--- config.mk ---
export PLATFORM = asap7
export DESIGN_NAME = mem_arbiter
export DESIGN_NICKNAME = d
export VERILOG_FILES = /design/src/rtl/mem_arbiter.sv
export SDC_FILE = /design/constraint.sdc
export NUM_CORES = 1
export LEC_CHECK = 0
export BUFFER_PORTS_ARGS = -buffer_cell BUFx4_ASAP7_75t_R
export CAP_MARGIN = 20
export CORE_MARGIN = 1.5
export CORE_UTILIZATION = 52
export CORNER = WC
export DETAILED_ROUTE_END_ITERATION = 16
export PLACE_DENSITY = 0.9
export SETUP_SLACK_MARGIN = 40.0
export SLEW_MARGIN = 5
export SYNTH_ARGS = -nofsm -noshare
export SYNTH_HDL_FRONTEND = slang
export SYNTH_SLANG_ARGS = --single-unit
--- constraint.sdc ---
# times in ps, capacitances in fF
create_clock -name clk -period 478 [get_ports clk]
set_clock_uncertainty 15 [all_clocks]
set_input_delay 95.6 -clock clk [delete_from_list [all_inputs] [get_ports clk]]
set_output_delay 95.6 -clock clk [all_outputs]
set_load 1 [all_outputs]
--- src/rtl/mem_arbiter.sv ---
// -----------------------------------------------------------------------------
// mem_arbiter
//
// Purpose:
//   Front end for the shared multi-cycle data RAM. Arbitrates between the
//   load buffer (reads) and the store buffer (writes). Only one RAM access is
//   in flight at a time. Address, write data and the active strobe are held
//   stable for the whole access. When the RAM raises its status pulse, a
//   tagged one-cycle completion goes back to the requester side. A wait that
//   sees no status pulse is aborted after TIMEOUT cycles and reported with
//   err=1.
//
// Ports:
//   clk, rst                 clock, synchronous active-high reset
//   ld_req_*                 load request (valid/ready handshake, addr, tag)
//   st_req_*                 store request (valid/ready handshake, addr, data, tag)
//   ld_resp_*                load completion pulse (tag, data, err)
//   st_resp_*                store completion pulse (tag, err)
//   mem_addr, mem_wdata      registered RAM address / write data
//   mem_nRD, mem_nWR         registered active-low RAM strobes
//   mem_rdata                RAM read data
//   mem_readStatus           RAM read-done pulse
//   mem_writeStatus          RAM write-done pulse
//   busy                     high whenever the sequencer is not idle
// -----------------------------------------------------------------------------
module mem_arbiter #(
  parameter int TAG_W   = 4,
  parameter int MEM_LAT = 10,
  parameter int TIMEOUT = 15
) (
  input  logic             clk,
  input  logic             rst,
  input  logic             ld_req_valid,
  output logic             ld_req_ready,
  input  logic [31:0]      ld_req_addr,
  input  logic [TAG_W-1:0] ld_req_tag,
  input  logic             st_req_valid,
  output logic             st_req_ready,
  input  logic [31:0]      st_req_addr,
  input  logic [31:0]      st_req_data,
  input  logic [TAG_W-1:0] st_req_tag,
  output logic             ld_resp_valid,
  output logic [TAG_W-1:0] ld_resp_tag,
  output logic [31:0]      ld_resp_data,
  output logic             ld_resp_err,
  output logic             st_resp_valid,
  output logic [TAG_W-1:0] st_resp_tag,
  output logic             st_resp_err,
  output logic [31:0]      mem_addr,
  output logic [31:0]      mem_wdata,
  output logic             mem_nRD,
  output logic             mem_nWR,
  input  logic [31:0]      mem_rdata,
  input  logic             mem_readStatus,
  input  logic             mem_writeStatus,
  output logic             busy
);

  localparam int DCNT_W = (MEM_LAT < 1) ? 1 : $clog2(MEM_LAT + 1);
  localparam int TCNT_W = (TIMEOUT < 2) ? 1 : $clog2(TIMEOUT + 1);

  // Drain runs for counter values 0..MEM_LAT, i.e. MEM_LAT+1 cycles.
  localparam logic [DCNT_W-1:0] DRAIN_LAST = DCNT_W'(MEM_LAT);
  localparam logic [DCNT_W-1:0] DCNT_ONE   = DCNT_W'(1);
  // The wait counter starts at 0 on the accept edge, so the abort edge is the
  // one where it holds TIMEOUT-1: exactly TIMEOUT wait cycles have elapsed.
  localparam logic [TCNT_W-1:0] TMO_LAST   = TCNT_W'(TIMEOUT - 1);
  localparam logic [TCNT_W-1:0] TCNT_ONE   = TCNT_W'(1);

  typedef enum logic [2:0] {
    S_DRAIN   = 3'd0,
    S_IDLE    = 3'd1,
    S_RD_WAIT = 3'd2,
    S_WR_WAIT = 3'd3,
    S_RECOVER = 3'd4
  } state_t;

  // Registered state
  state_t             r_state;
  logic [DCNT_W-1:0]  r_dcnt;
  logic [TCNT_W-1:0]  r_tcnt;
  logic               r_last_st;      // 1: last grant went to the store port
  logic [TAG_W-1:0]   r_tag;          // tag of the access in flight
  logic [31:0]        r_mem_addr;
  logic [31:0]        r_mem_wdata;
  logic               r_mem_nrd;
  logic               r_mem_nwr;
  logic               r_ld_resp_valid;
  logic [TAG_W-1:0]   r_ld_resp_tag;
  logic [31:0]        r_ld_resp_data;
  logic               r_ld_resp_err;
  logic               r_st_resp_valid;
  logic [TAG_W-1:0]   r_st_resp_tag;
  logic               r_st_resp_err;

  // Next-state values
  state_t             w_state_nxt;
  logic [DCNT_W-1:0]  w_dcnt_nxt;
  logic [TCNT_W-1:0]  w_tcnt_nxt;
  logic               w_last_st_nxt;
  logic [TAG_W-1:0]   w_tag_nxt;
  logic [31:0]        w_mem_addr_nxt;
  logic [31:0]        w_mem_wdata_nxt;
  logic               w_mem_nrd_nxt;
  logic               w_mem_nwr_nxt;
  logic               w_ld_resp_valid_nxt;
  logic [TAG_W-1:0]   w_ld_resp_tag_nxt;
  logic [31:0]        w_ld_resp_data_nxt;
  logic               w_ld_resp_err_nxt;
  logic               w_st_resp_valid_nxt;
  logic [TAG_W-1:0]   w_st_resp_tag_nxt;
  logic               w_st_resp_err_nxt;

  logic               w_idle;
  logic               w_grant_ld;
  logic               w_grant_st;
  logic               w_tmo;

  assign w_idle = (r_state == S_IDLE);

  // Round-robin: with both ports requesting, the port that did not win last
  // time is granted. The two grants are mutually exclusive by construction.
  assign w_grant_ld = w_idle && ld_req_valid && (!st_req_valid ||  r_last_st);
  assign w_grant_st = w_idle && st_req_valid && (!ld_req_valid || !r_last_st);

  assign w_tmo = (r_tcnt == TMO_LAST);

  // Next-state and registered-output logic
  always_comb begin
    w_state_nxt         = r_state;
    w_dcnt_nxt          = r_dcnt;
    w_tcnt_nxt          = r_tcnt;
    w_last_st_nxt       = r_last_st;
    w_tag_nxt           = r_tag;
    w_mem_addr_nxt      = r_mem_addr;
    w_mem_wdata_nxt     = r_mem_wdata;
    w_mem_nrd_nxt       = r_mem_nrd;
    w_mem_nwr_nxt       = r_mem_nwr;
    w_ld_resp_valid_nxt = 1'b0;
    w_ld_resp_tag_nxt   = r_ld_resp_tag;
    w_ld_resp_data_nxt  = r_ld_resp_data;
    w_ld_resp_err_nxt   = r_ld_resp_err;
    w_st_resp_valid_nxt = 1'b0;
    w_st_resp_tag_nxt   = r_st_resp_tag;
    w_st_resp_err_nxt   = r_st_resp_err;

    case (r_state)
      // The RAM's own latency counter survives our reset, so both strobes
      // are held inactive long enough for any access it was running to end.
      // Status pulses seen here belong to that stale access and are ignored.
      S_DRAIN: begin
        w_mem_nrd_nxt = 1'b1;
        w_mem_nwr_nxt = 1'b1;
        if (r_dcnt == DRAIN_LAST) begin
          w_dcnt_nxt  = '0;
          w_state_nxt = S_IDLE;
        end else begin
          w_dcnt_nxt  = r_dcnt + DCNT_ONE;
        end
      end

      S_IDLE: begin
        if (w_grant_ld) begin
          w_mem_addr_nxt = ld_req_addr;
          w_tag_nxt      = ld_req_tag;
          w_last_st_nxt  = 1'b0;
          w_mem_nrd_nxt  = 1'b0;
          w_tcnt_nxt     = '0;
          w_state_nxt    = S_RD_WAIT;
        end else if (w_grant_st) begin
          w_mem_addr_nxt  = st_req_addr;
          w_mem_wdata_nxt = st_req_data;
          w_tag_nxt       = st_req_tag;
          w_last_st_nxt   = 1'b1;
          w_mem_nwr_nxt   = 1'b0;
          w_tcnt_nxt      = '0;
          w_state_nxt     = S_WR_WAIT;
        end
      end

      S_RD_WAIT: begin
        if (mem_readStatus) begin
          w_ld_resp_valid_nxt = 1'b1;
          w_ld_resp_tag_nxt   = r_tag;
          w_ld_resp_data_nxt  = mem_rdata;
          w_ld_resp_err_nxt   = 1'b0;
          w_mem_nrd_nxt       = 1'b1;
          w_state_nxt         = S_RECOVER;
        end else if (w_tmo) begin
          w_ld_resp_valid_nxt = 1'b1;
          w_ld_resp_tag_nxt   = r_tag;
          w_ld_resp_data_nxt  = '0;
          w_ld_resp_err_nxt   = 1'b1;
          w_mem_nrd_nxt       = 1'b1;
          w_state_nxt         = S_RECOVER;
        end else begin
          w_tcnt_nxt          = r_tcnt + TCNT_ONE;
        end
      end

      S_WR_WAIT: begin
        if (mem_writeStatus) begin
          w_st_resp_valid_nxt = 1'b1;
          w_st_resp_tag_nxt   = r_tag;
          w_st_resp_err_nxt   = 1'b0;
          w_mem_nwr_nxt       = 1'b1;
          w_state_nxt         = S_RECOVER;
        end else if (w_tmo) begin
          w_st_resp_valid_nxt = 1'b1;
          w_st_resp_tag_nxt   = r_tag;
          w_st_resp_err_nxt   = 1'b1;
          w_mem_nwr_nxt       = 1'b1;
          w_state_nxt         = S_RECOVER;
        end else begin
          w_tcnt_nxt          = r_tcnt + TCNT_ONE;
        end
      end

      // One cycle with both strobes high lets the RAM counter return to 0
      // before the next access starts.
      S_RECOVER: begin
        w_mem_nrd_nxt = 1'b1;
        w_mem_nwr_nxt = 1'b1;
        w_state_nxt   = S_IDLE;
      end

      default: begin
        w_mem_nrd_nxt = 1'b1;
        w_mem_nwr_nxt = 1'b1;
        w_dcnt_nxt    = '0;
        w_state_nxt   = S_DRAIN;
      end
    endcase
  end

  // State register
  always_ff @(posedge clk) begin
    if (rst) begin
      r_state         <= S_DRAIN;
      r_dcnt          <= '0;
      r_tcnt          <= '0;
      r_last_st       <= 1'b1;
      r_tag           <= '0;
      r_mem_addr      <= '0;
      r_mem_wdata     <= '0;
      r_mem_nrd       <= 1'b1;
      r_mem_nwr       <= 1'b1;
      r_ld_resp_valid <= 1'b0;
      r_ld_resp_tag   <= '0;
      r_ld_resp_data  <= '0;
      r_ld_resp_err   <= 1'b0;
      r_st_resp_valid <= 1'b0;
      r_st_resp_tag   <= '0;
      r_st_resp_err   <= 1'b0;
    end else begin
      r_state         <= w_state_nxt;
      r_dcnt          <= w_dcnt_nxt;
      r_tcnt          <= w_tcnt_nxt;
      r_last_st       <= w_last_st_nxt;
      r_tag           <= w_tag_nxt;
      r_mem_addr      <= w_mem_addr_nxt;
      r_mem_wdata     <= w_mem_wdata_nxt;
      r_mem_nrd       <= w_mem_nrd_nxt;
      r_mem_nwr       <= w_mem_nwr_nxt;
      r_ld_resp_valid <= w_ld_resp_valid_nxt;
      r_ld_resp_tag   <= w_ld_resp_tag_nxt;
      r_ld_resp_data  <= w_ld_resp_data_nxt;
      r_ld_resp_err   <= w_ld_resp_err_nxt;
      r_st_resp_valid <= w_st_resp_valid_nxt;
      r_st_resp_tag   <= w_st_resp_tag_nxt;
      r_st_resp_err   <= w_st_resp_err_nxt;
    end
  end

  assign ld_req_ready  = w_grant_ld;
  assign st_req_ready  = w_grant_st;
  assign ld_resp_valid = r_ld_resp_valid;
  assign ld_resp_tag   = r_ld_resp_tag;
  assign ld_resp_data  = r_ld_resp_data;
  assign ld_resp_err   = r_ld_resp_err;
  assign st_resp_valid = r_st_resp_valid;
  assign st_resp_tag   = r_st_resp_tag;
  assign st_resp_err   = r_st_resp_err;
  assign mem_addr      = r_mem_addr;
  assign mem_wdata     = r_mem_wdata;
  assign mem_nRD       = r_mem_nrd;
  assign mem_nWR       = r_mem_nwr;
  assign busy          = !w_idle;

endmodule

==> results of run 1 <==
what timing repair did:
action                     4_1_cts  5_1_grt
resized for setup               14       20
pin swaps                        2       21
cloned                           1        1
hold endpoints to repair         1       28
hold buffers                     1       29
setup endpoints to repair       35       45
setup buffers                   11        1
worst max path at each step:
stage                   endpoint  slack (ps)       start
floorplan           st_req_ready          44  r_state[0]
global placement       r_tcnt[1]          29  r_state[2]
detailed placement     r_tcnt[1]          27  r_state[2]
CTS                         busy          11  r_state[0]
global route                busy        -0.1  r_state[0]
finish                      busy          13  r_state[0]
where the power goes:
part | total, W | internal [W] | switching (W) | leakage (nW)
Combinational | 0.0000441 | 0.0000266 | 0.0000158 | 1640
Clock | 0.000266 | 0.000166 | 0.0000995 | 106
Sequential | 0.000248 | 0.000247 | 0.000000826 | 318
flip-flops by register name, summed over array words and instances, names as in the netlist:
| signal | cells |
|---|---|
| ld_resp_tag | 4 |
| ld_resp_data | 32 |
| st_resp_valid | 1 |
| st_resp_err | 1 |
| st_resp_tag | 4 |
| mem_addr | 32 |
| r_state | 3 |
| r_dcnt | 4 |
| mem_nRD | 1 |
| mem_wdata | 32 |
| r_last_st | 1 |
| ld_resp_valid | 1 |
| mem_nWR | 1 |
| r_tag | 4 |
| r_tcnt | 4 |
| ld_resp_err | 1 |
cells in the final DEF (no fill, tap or decap), drive strengths merged:
master and count:
AND2 7, AND3 40, AND4 2, AO21 76, AO211 1, AO221 3
AO32 6, AOI21 4, AOI211 1, AOI22 32, BUF 351, DFFHQN 126
INV 142, NAND2 15, NOR2 36, OA21 9, OA211 78, OA31 1
OAI21 3, OR2 3, OR3 44, OR4 4, XNOR2 1
cells by family after synthesis:
logic type,count (synthesis)
AO/OA/AOI/OAI,214
XOR/XNOR,1
buffers and inverters,272
AND/OR/NAND/NOR,151
flip-flops,126
final cells by class:
| type | count | area [um2] | area share |
|---|---|---|---|
| Clock buffer | 25 | 4.80 | 0.0389 |
| Clock inverter | 7 | 0.539 | 0.00437 |
| Inverter | 135 | 6.09 | 0.0494 |
| Multi-Input combinational cell | 366 | 39.5 | 0.320 |
| Sequential cell | 126 | 36.7 | 0.298 |
| Tap cell | 100 | 2.92 | 0.0236 |
| Timing Repair Buffer | 326 | 32.8 | 0.266 |
metrics by stage:
step / setup slack (ps) / power, W / instance area [um2] / util / setup TNS (ps)
after floorplan: 43.8 / 0.000270 / 97.1 / - / 0
after global placement: 29.5 / 0.000297 / 114 / 0.619 / 0
after detailed placement: 27.1 / 0.000297 / 114 / 0.619 / 0
after CTS: 11.0 / 0.000557 / 120 / 0.656 / 0
after global routing: -0.126 / 0.000571 / 123 / 0.672 / -0.126
final: 13.3 / 0.000558 / 123 / 0.672 / 0
worst max-delay path, stage by stage (launching register included):
cell and delay (ps):
DFFHQNx1 95, INVx4 18, AND3x4 49, INVx5 18
BUFx12f 27, BUFx6f 24
layer usage:
layer	GRT usage	part of all wire	wire length, um
M7	0	0	0
M6	0	0	0
M5	0.0466	0.077	176
M4	0.0611	0.14	327
M3	0.178	0.45	1030
M2	0.191	0.33	754
==> impl_results.md, run 1 <==
- Io pins: 255
- Die area: 278 um2
- Dpl cells: 1009
- Hold WC Path Type: in -> reg
- Compound-cell area share of the yosys netlist: 0.247
- H-tree depth: 4
- Synth warn: 1
- Avg Inst Size Synth: 0.127 um2
- Setup CP Type: reg -> out
- Clock Tree Root: BUFx4
- Area contributors post-synth: DFFHQNx1 38%, OA211x2 9.4%, AO21x1 6.7%, BUFx6f 6.3%, INVx1 5.9%
- Mapped cell area: 97.1 um2
- GPL Wtd Cong: 0.556
- Status: finished, final reports clean
- Req. time, crit path: 367 ps
- Row count: 50
- Ys flop type: DFFHQNx1
- IO Port Bufs: 254
- Initial core utilization: 0.529
- DR WL/cell: 2.11 um
- FFs w/ async S/R, synth: 0
- Largest net degree at the start of global routing: 57
- Post-Synthesis Cells: 764
- XOR/XNOR Fraction of Synth Area: 0.00165
- Static leakage: 2060 nW
- Simple-gate area share of the yosys netlist: 0.157
- Setup crit start kind: flip-flop
- Slew margin rel.: 0.379
- Hold Vio Cnt, Final: 0
- PD cells: 4520 mW/mm2
- Hold depth: 3
- Cts bufs inserted: 17
- Clk sinks: 126
- # nets final: 1114
- Max cap viols: 0
- Total GRT Usage: 0.0968
- RSZ-0062 raised after global routing: yes
- Crit path time final: 465 ps
- Final HPWL DP: 1.68 mm
- Worst skew pair latency: 122 ps
- CTS tree: built
- Core area: 184 um2
- Reg2Reg Setup Slack: 35 ps
- DRC viols: 0
- Max Slew Vio Count: 0
- #FFs+latches synth: 126
- Register area share after synthesis: 0.378
- Routed WL: 2.29 mm
- Initial DRC count: 203
- Diode count: 0
- Largest family of logic cells by synthesized area: compound AO/OA/AOI/OAI gates
- Vias per cell: 6.85
- Net Count, Synth: 906
- CP Capture Type: output port
- Max VDD drop: 2.00 mV
- FF-to-FF End: ld_resp_tag[2]
- Yosys top cell by area: DFFHQNx1
- First drt pass iteration count: 4
- Final Cycle Share: 0.972
- Routed Antenna Nets: 0
- Vias in the first global route: 6968
- Final Setup Violations: 0
- Clock slew at reported path FFs: 21 ps
- Synth-to-Final Area Change: 27.0%
- Worst slew pin tran: 199 ps
- Global-route wire length before repair: 3.47 mm
- Count leader, synth: INVx1
- Post-synth top area share: 0.378
- GRT overflow: 0
- FF-to-FF path depth: 8
- Fill cell count: 874
- Die width: 16.7 um
- Crit path max fanout: 4
- Layout cell share with drive strength beyond 1: 0.509
- Die Y: 16.7 um
- Achievable frequency: 2150 MHz
- Adder-Cell Fraction of Synth Area: 0
- Reg2reg start: r_state[0]
- Distinct cells, synth: 33
- Critical Path AT: 354 ps
- Worst Hold Launch: mem_rdata[17]
- Non-Filler Instances: 1085
- WHS: 6.65 ps
- CTS Buffer Depth: 2
- Total number of vias: 7428
- Top post-synthesis cells by count: 132 x INVx1, 126 x DFFHQNx1, 78 x OA211x2, 74 x AO21x1, 66 x BUFx2
- Hold Path End: ld_resp_data[17]
Power figures use the tool's default switching activity.
==> inputs of run 2 (changes only) <==
--- a/config.mk
+++ b/config.mk
@@ -5,10 +5,11 @@
 export SDC_FILE = /design/constraint.sdc
 export NUM_CORES = 1
 export LEC_CHECK = 0
+export ABC_AREA = 1
 export BUFFER_PORTS_ARGS = -buffer_cell BUFx4_ASAP7_75t_R
 export CAP_MARGIN = 20
 export CORE_MARGIN = 1.5
-export CORE_UTILIZATION = 52
+export CORE_UTILIZATION = 51
 export CORNER = WC
 export DETAILED_ROUTE_END_ITERATION = 16
 export PLACE_DENSITY = 0.9
==> run 2 against run 1 <==
  * Non-clock buffer count up 27
  * Sequential cell count did not move
  * Hold slack worse by 0.91 ps
  * Total power up 5.5%
==> impl_results.md, run 2 <==
- Req. time, crit path: 367 ps (about the same)
- Largest family of logic cells by synthesized area: compound AO/OA/AOI/OAI gates
- First drt pass iteration count: 4 (unchanged)
- Mapped cell area: 90.9 um2 (-6.4%)
- Area contributors post-synth: DFFHQNx1 40%, OA21x2 12%, AOI21x1 6.9%, OAI21x1 6.9%, INVx1 6.3%
- Post-synth top area share: 0.404 (+0.0259)
- Die area: 267 um2 (-3.8%)
- Vias in the first global route: 6922 (-0.66%)
- Core area: 172 um2 (-6.3%)
- Count leader, synth: INVx1
- Worst skew pair latency: 123 ps (about the same)
- Commonest non-fill, non-tap cell in the layout: BUFx4
- Synth-to-Final Area Change: 41.9%
- Yosys top cell by area: DFFHQNx1
- FFs w/ async S/R, synth: 0 (unchanged)
- #FFs+latches synth: 126 (unchanged)
- Final Cell Area: 129 um2 (+4.6%)
- IO Port Bufs: 254 (unchanged)
- Row count: 48 (-4.0%)
- Routed Antenna Nets: 0 (unchanged)
- Register area share after synthesis: 0.404 (+0.0259)
- Max cap viols: 0 (unchanged)
- M3 wire length: 982 um (-4.9%)
- Routed WL: 2.36 mm (+2.8%)
- Avg Inst Size Synth: 0.126 um2 (-0.68%)
- CTS tree: built
- CP max stage cell: DFFHQNx1
- Diode count: 0 (unchanged)
- Global-route wire length before repair: 3.47 mm (about the same)
- CP Capture Type: output port
- Clock slew at reported path FFs: 22 ps (about the same)
- Die Y: 16.3 um (-1.9%)
- Setup CP Type: reg -> out
- WHS: 5.74 ps (-0.908 ps)
- RSZ-0062 raised after global routing: yes
- Max Slew Vio Count: 0 (unchanged)
- Initial DRC count: 106 (-48%)
- Compound-cell area share of the yosys netlist: 0.303 (+0.0568)
- Total GRT Usage: 0.103 (+0.00594)
- CTS Buffer Depth: 2 (unchanged)
- Status: finished, final reports clean
- Max VDD drop: 2.21 mV (+11%)
- Simple-gate area share of the yosys netlist: 0.161 (+0.00321)
- Largest net degree at the start of global routing: 44 (-23%)
- Vias per cell: 6.38 (-6.8%)
- Final HPWL DP: 1.72 mm (+2.1%)
- GRT overflow: 0 (unchanged)
- Hold WC Path Type: in -> reg
- Layout cell share with drive strength beyond 1: 0.516 (+0.00741)
- Ys flop type: DFFHQNx1
- Commonest non-fill, non-tap cells in the layout: 252 x BUFx4, 127 x INVx1, 125 x DFFHQNx1
- Critical Path AT: 359 ps (+5 ps)
- Distinct cells, synth: 29 (-12%)
- XOR/XNOR Fraction of Synth Area: 0.00176 (+0.000113)
- Slew margin rel.: 0.445 (+0.0658)
- Crit path time final: 470 ps (+5.19 ps)
- Synth warn: 1 (unchanged)
- Adder-Cell Fraction of Synth Area: 0 (unchanged)
- M2 wire length: 786 um (+4.2%)
- Worst slew pin tran: 178 ps (-21.0 ps)
- # nets final: 1189 (+6.7%)
- Clock Tree Root: BUFx4
- Die width: 16.3 um (-1.9%)
- Setup crit start kind: flip-flop
- Crit path max fanout: 4 (unchanged)
- Top post-synthesis cells by count: 130 x INVx1, 126 x DFFHQNx1, 104 x OA21x2, 54 x AOI21x1, 54 x OAI21x1
- DR WL/cell: 2.04 um (-3.5%)
- Clk sinks: 126 (unchanged)
- PD cells: 4560 mW/mm2 (+0.89%)
- Final Cycle Share: 0.983 (+0.0109)
- Initial core utilization: 0.528 (-0.000625)
- Final Setup Violations: 0 (unchanged)
- Hold Vio Cnt, Final: 0 (unchanged)
- Net Count, Synth: 862 (-4.9%)
- GPL Wtd Cong: 0.573 (+3.1%)
- Cts bufs inserted: 17 (unchanged)
- Total power: 0.000589 W (+5.5%)
- Placement-stage cell area: 116 um2 (+2.1%)
- Crit-path max cell delay: 110 ps (+15 ps)
- Static leakage: 2220 nW (+7.8%)
- CP Cell Sequence: INVx8 > NAND3x2 > NOR2x2 > BUFx6f
- H-tree depth: 4 (unchanged)
- Post-Synthesis Cells: 720 (-5.8%)
- DRC viols: 0 (unchanged)
- Total number of vias: 7378 (-0.67%)
- Io pins: 255 (unchanged)
- Achievable frequency: 2130 MHz (-1.1%)
- WL M4: 446 um (+36%)
==> run 2: cell families after synthesis <==
kind of cell / Yosys count
flops: 126
buf+inv: 180
compound gates: 259
xor+xnor: 1
simple gates: 154
==> run 2: critical path: cells and delay by family, from the launching register on <==
family | cells | cell delay, ps
simple gates | 2 | 73
flops | 1 | 110
buf+inv | 2 | 53
==> run 2: repair_timing <==
item,in CTS,in global routing
cloned,0,2
hold buffers,18,46
setup buffers,9,4
endpoints found under the hold margin,18,46
gates resized for setup,19,17
endpoints found under the setup margin,43,109
pin swaps,4,3
==> run 2: path summary, 6_finish.rpt <==
check / startpoint / to / slack (ps) / cells past startpoint
setup / recovery: r_state[0] / st_req_ready / 8 / 4
hold / removal: ld_req_addr[9] / mem_addr[9] / 6 / 3
setup reg to reg: r_state[0] / ld_resp_data[18] / 16 / 9
hold reg to reg: mem_nWR / mem_nWR / 65 / 1
==> run 2: cell type report <==
| cell class | instances | area, um2 |
|---|---|---|
| clock buffer | 24 | 5.32 |
| clock inverter | 8 | 0.714 |
| fill | 767 | 43.2 |
| inverter | 133 | 6.11 |
| multi-input combinational | 415 | 42.8 |
| sequential | 126 | 36.8 |
| tap | 96 | 2.80 |
| timing repair buffer | 353 | 34.4 |
| timing repair inverter | 1 | 0.0875 |
==> run 2: metal layers <==
metal / GRT usage / part of all wire
M7: 0 / 0
M6: 0 / 0
M5: 0.0462 / 0.060
M4: 0.0929 / 0.19
M3: 0.171 / 0.42
M2: 0.203 / 0.33
==> run 2: through the flow <==
stage          setup WS [ps]   util  setup TNS [ps]  std cells
3_5_place_dp            29.4  0.675               0       1045
3_3_place_gp            35.0  0.675               0       1045
2_1_floorplan           72.3      -               0        720
4_1_cts                 3.80  0.725               0       1104
6_report                8.15  0.749               0       1156
5_1_grt                -6.08  0.749           -9.80       1156
==> run 2: power breakdown <==
group          leakage (nW)  internal [W]  total [W]  switching (W)
sequential              319      0.000247   0.000248    0.000000526
clock                   123      0.000191   0.000297       0.000106
combinational          1780     0.0000282  0.0000437      0.0000137
==> inputs of run 3 (changes only) <==
--- a/config.mk
+++ b/config.mk
@@ -9,10 +9,10 @@
 export BUFFER_PORTS_ARGS = -buffer_cell BUFx4_ASAP7_75t_R
 export CAP_MARGIN = 20
 export CORE_MARGIN = 1.5
-export CORE_UTILIZATION = 51
+export CORE_UTILIZATION = 47
 export CORNER = WC
 export DETAILED_ROUTE_END_ITERATION = 16
-export PLACE_DENSITY = 0.9
+export PLACE_DENSITY = 0.87
 export SETUP_SLACK_MARGIN = 40.0
 export SLEW_MARGIN = 5
 export SYNTH_ARGS = -nofsm -noshare
==> constraint.sdc (replaced) <==
# times in ps, capacitances in fF
create_clock -name clk -period 430 [get_ports clk]
set_clock_uncertainty 15 [all_clocks]
set_input_delay 86 -clock clk [delete_from_list [all_inputs] [get_ports clk]]
set_output_delay 86 -clock clk [all_outputs]
set_load 1 [all_outputs]
==> run 3 against run 2 <==
  * Sequential share of layout area shrank 1.4 points
  * Total power grew 5.0%
  * The flow now finishes with violations (setup timing)
  * Register-to-register slack lost 47 ps
  * Largest power group unchanged
==> impl_results.md, run 3 (synthesis results as in run 2) <==
- Setup crit start kind: flip-flop
- Final HPWL DP: 1.70 mm (-0.94%)
- CP max stage cell: DFFHQNx1
- Commonest non-fill, non-tap cells in the layout: 254 x BUFx4, 126 x DFFHQNx1, 125 x INVx1
- Synth-to-Final Area Change: 49.4%
- Die width: 16.9 um (+3.4%)
- Total GRT Usage: 0.103 (+0.000141)
- Final Cell Area: 136 um2 (+5.2%)
- CP Buf/Inv Count: 3 (+1)
- Max VDD drop: 2.34 mV (+5.7%)
- Initial core utilization: 0.476 (-0.0523)
- Layout cell share with drive strength beyond 1: 0.539 (+0.0230)
- Global-route wire length before repair: 3.74 mm (+7.6%)
- Placement-stage cell area: 117 um2 (+1.1%)
- Row count: 51 (+6.3%)
- Diode count: 0 (unchanged)
- Static leakage: 2500 nW (+12%)
- PD cells: 4550 mW/mm2 (-0.25%)
- Cts bufs inserted: 17 (unchanged)
- Routed Antenna Nets: 0 (unchanged)
- CP Cell Sequence: INVx8 > NAND3x2 > NOR2x2 > BUFx12f > BUFx6f
- Crit path time final: 482 ps
- DRC viols: 0 (unchanged)
- IO Port Bufs: 254 (unchanged)
- Max cap viols: 0 (unchanged)
- Commonest non-fill, non-tap cell in the layout: BUFx4
- First drt pass iteration count: 4 (unchanged)
- Io pins: 255 (unchanged)
- Clock slew at reported path FFs: 23 ps (about the same)
- Die Y: 16.9 um (+3.4%)
- CTS tree: built
- DR WL/cell: 2.09 um (+2.4%)
- WHS: 16.0 ps (+10.2 ps)
- Achievable frequency: 2070 MHz
- Final Setup Violations: 48 (+48)
- Clock Tree Root: BUFx4
- Worst path depth: 5 (+1)
- Vias in the first global route: 7322 (+5.8%)
- Critical Path AT: 381 ps (+22 ps)
- Total number of vias: 7659 (+3.8%)
- Die area: 286 um2 (+6.9%)
- CP Capture Type: output port
- Routed WL: 2.51 mm (+6.7%)
- FF-to-FF path depth: 10 (+1)
- Largest delay share family, worst path: flip-flops
- Total power: 0.000618 W (+5.0%)
- Req. time, crit path: 329 ps (-38 ps)
- Worst Hold Launch: st_req_addr[22]
- Max Slew Vio Count: 0 (unchanged)
- Final Cycle Share: 1.12
- Reg2Reg Setup Slack: -31 ps (-47 ps)
- Vias per cell: 6.36 (-0.33%)
- Reg2reg start: r_state[0]
- Hold depth: 4 (+1)
- Worst skew pair latency: 123 ps (about the same)
- Clk sinks: 126 (unchanged)
- Worst Slack Setup Final: -52.4 ps (-60.6 ps)
- RSZ-0062 raised after global routing: yes
- Hold Path End: mem_addr[22]
- Crit path max fanout: 3 (-1)
- Core area: 191 um2 (+11%)
- H-tree depth: 4 (unchanged)
- GPL Wtd Cong: 0.564 (-1.6%)
- FF-to-FF End: r_tcnt[0]
- Initial DRC count: 109 (+2.8%)
- Failing checks: setup timing
- DP Worst Slack: 6.91 ps (-22.5 ps)
- Hold WC Path Type: in -> reg
- Hold Vio Cnt, Final: 0 (unchanged)
- Crit-path max cell delay: 111 ps (about the same)
- CTS Buffer Depth: 2 (unchanged)
- Worst slew pin tran: 176 ps (-1.29 ps)
- # nets final: 1231 (+3.5%)
- Setup CP Type: reg -> out
- Status: finished, violations left
- Fill cell count: 868 (+13%)
- GRT overflow: 0 (unchanged)
- Largest net degree at the start of global routing: 44 (unchanged)
- Final design utilization: 0.710 (-0.0389)
- Slew margin rel.: 0.449 (+0.00403)
-- run 3: tightest hold or removal path, stage by stage --
cell and delay, ps:
BUFx4 34, AO21x1 31, OAI21x1 12, AOI21x1 12
-- run 3: per-stage QoR --
step	setup TNS, ps	cells
after floorplan	0	720
after global placement	0	1063
after detailed placement	0	1063
after CTS	-515	1182
after global routing	-1236	1204
final	-681	1204
-- run 3: final cells by class --
type	count	area, um2	area share
multi-input cells	415	43.1	0.317
repair buffers	393	41.1	0.303
flip-flops and latches	126	36.7	0.271
inverters	133	6.27	0.0462
clock buffers	22	4.36	0.0321
well taps	102	2.97	0.0219
clock inverters	10	0.904	0.00666
repair inverters	3	0.335	0.00247
-- run 3: worst max-delay path by stage --
stage                     slack [ps]        from            end
after floorplan                   36  r_state[0]  mem_wdata[10]
after global placement            12  r_state[0]      r_tcnt[1]
after detailed placement           7  r_state[0]      r_tcnt[2]
after CTS                        -51  r_state[0]   ld_req_ready
after global routing             -66  r_state[0]   ld_req_ready
final                            -52  r_state[0]   ld_req_ready
-- run 3: metal layers --
metal,part of all wire,routed length (um),global-route usage
M2,0.34,852,0.211
M3,0.46,1150,0.190
M4,0.13,337,0.0596
M5,0.070,175,0.0476
M6,0,0,0
M7,0,0,0
-- run 3: report_power, final --
part / internal, W / switching, W
Clock: 0.000174 / 0.000119
Combinational: 0.0000322 / 0.0000156
Sequential: 0.000274 / 0.000000579
-- run 3: repair_timing --
item,CTS,global route
setup buffers,15,9
hold buffers,68,0
endpoints found under the hold margin,68,0
cloned,4,13
gates resized for setup,44,73
endpoints found under the setup margin,101,125
pin swaps,8,7
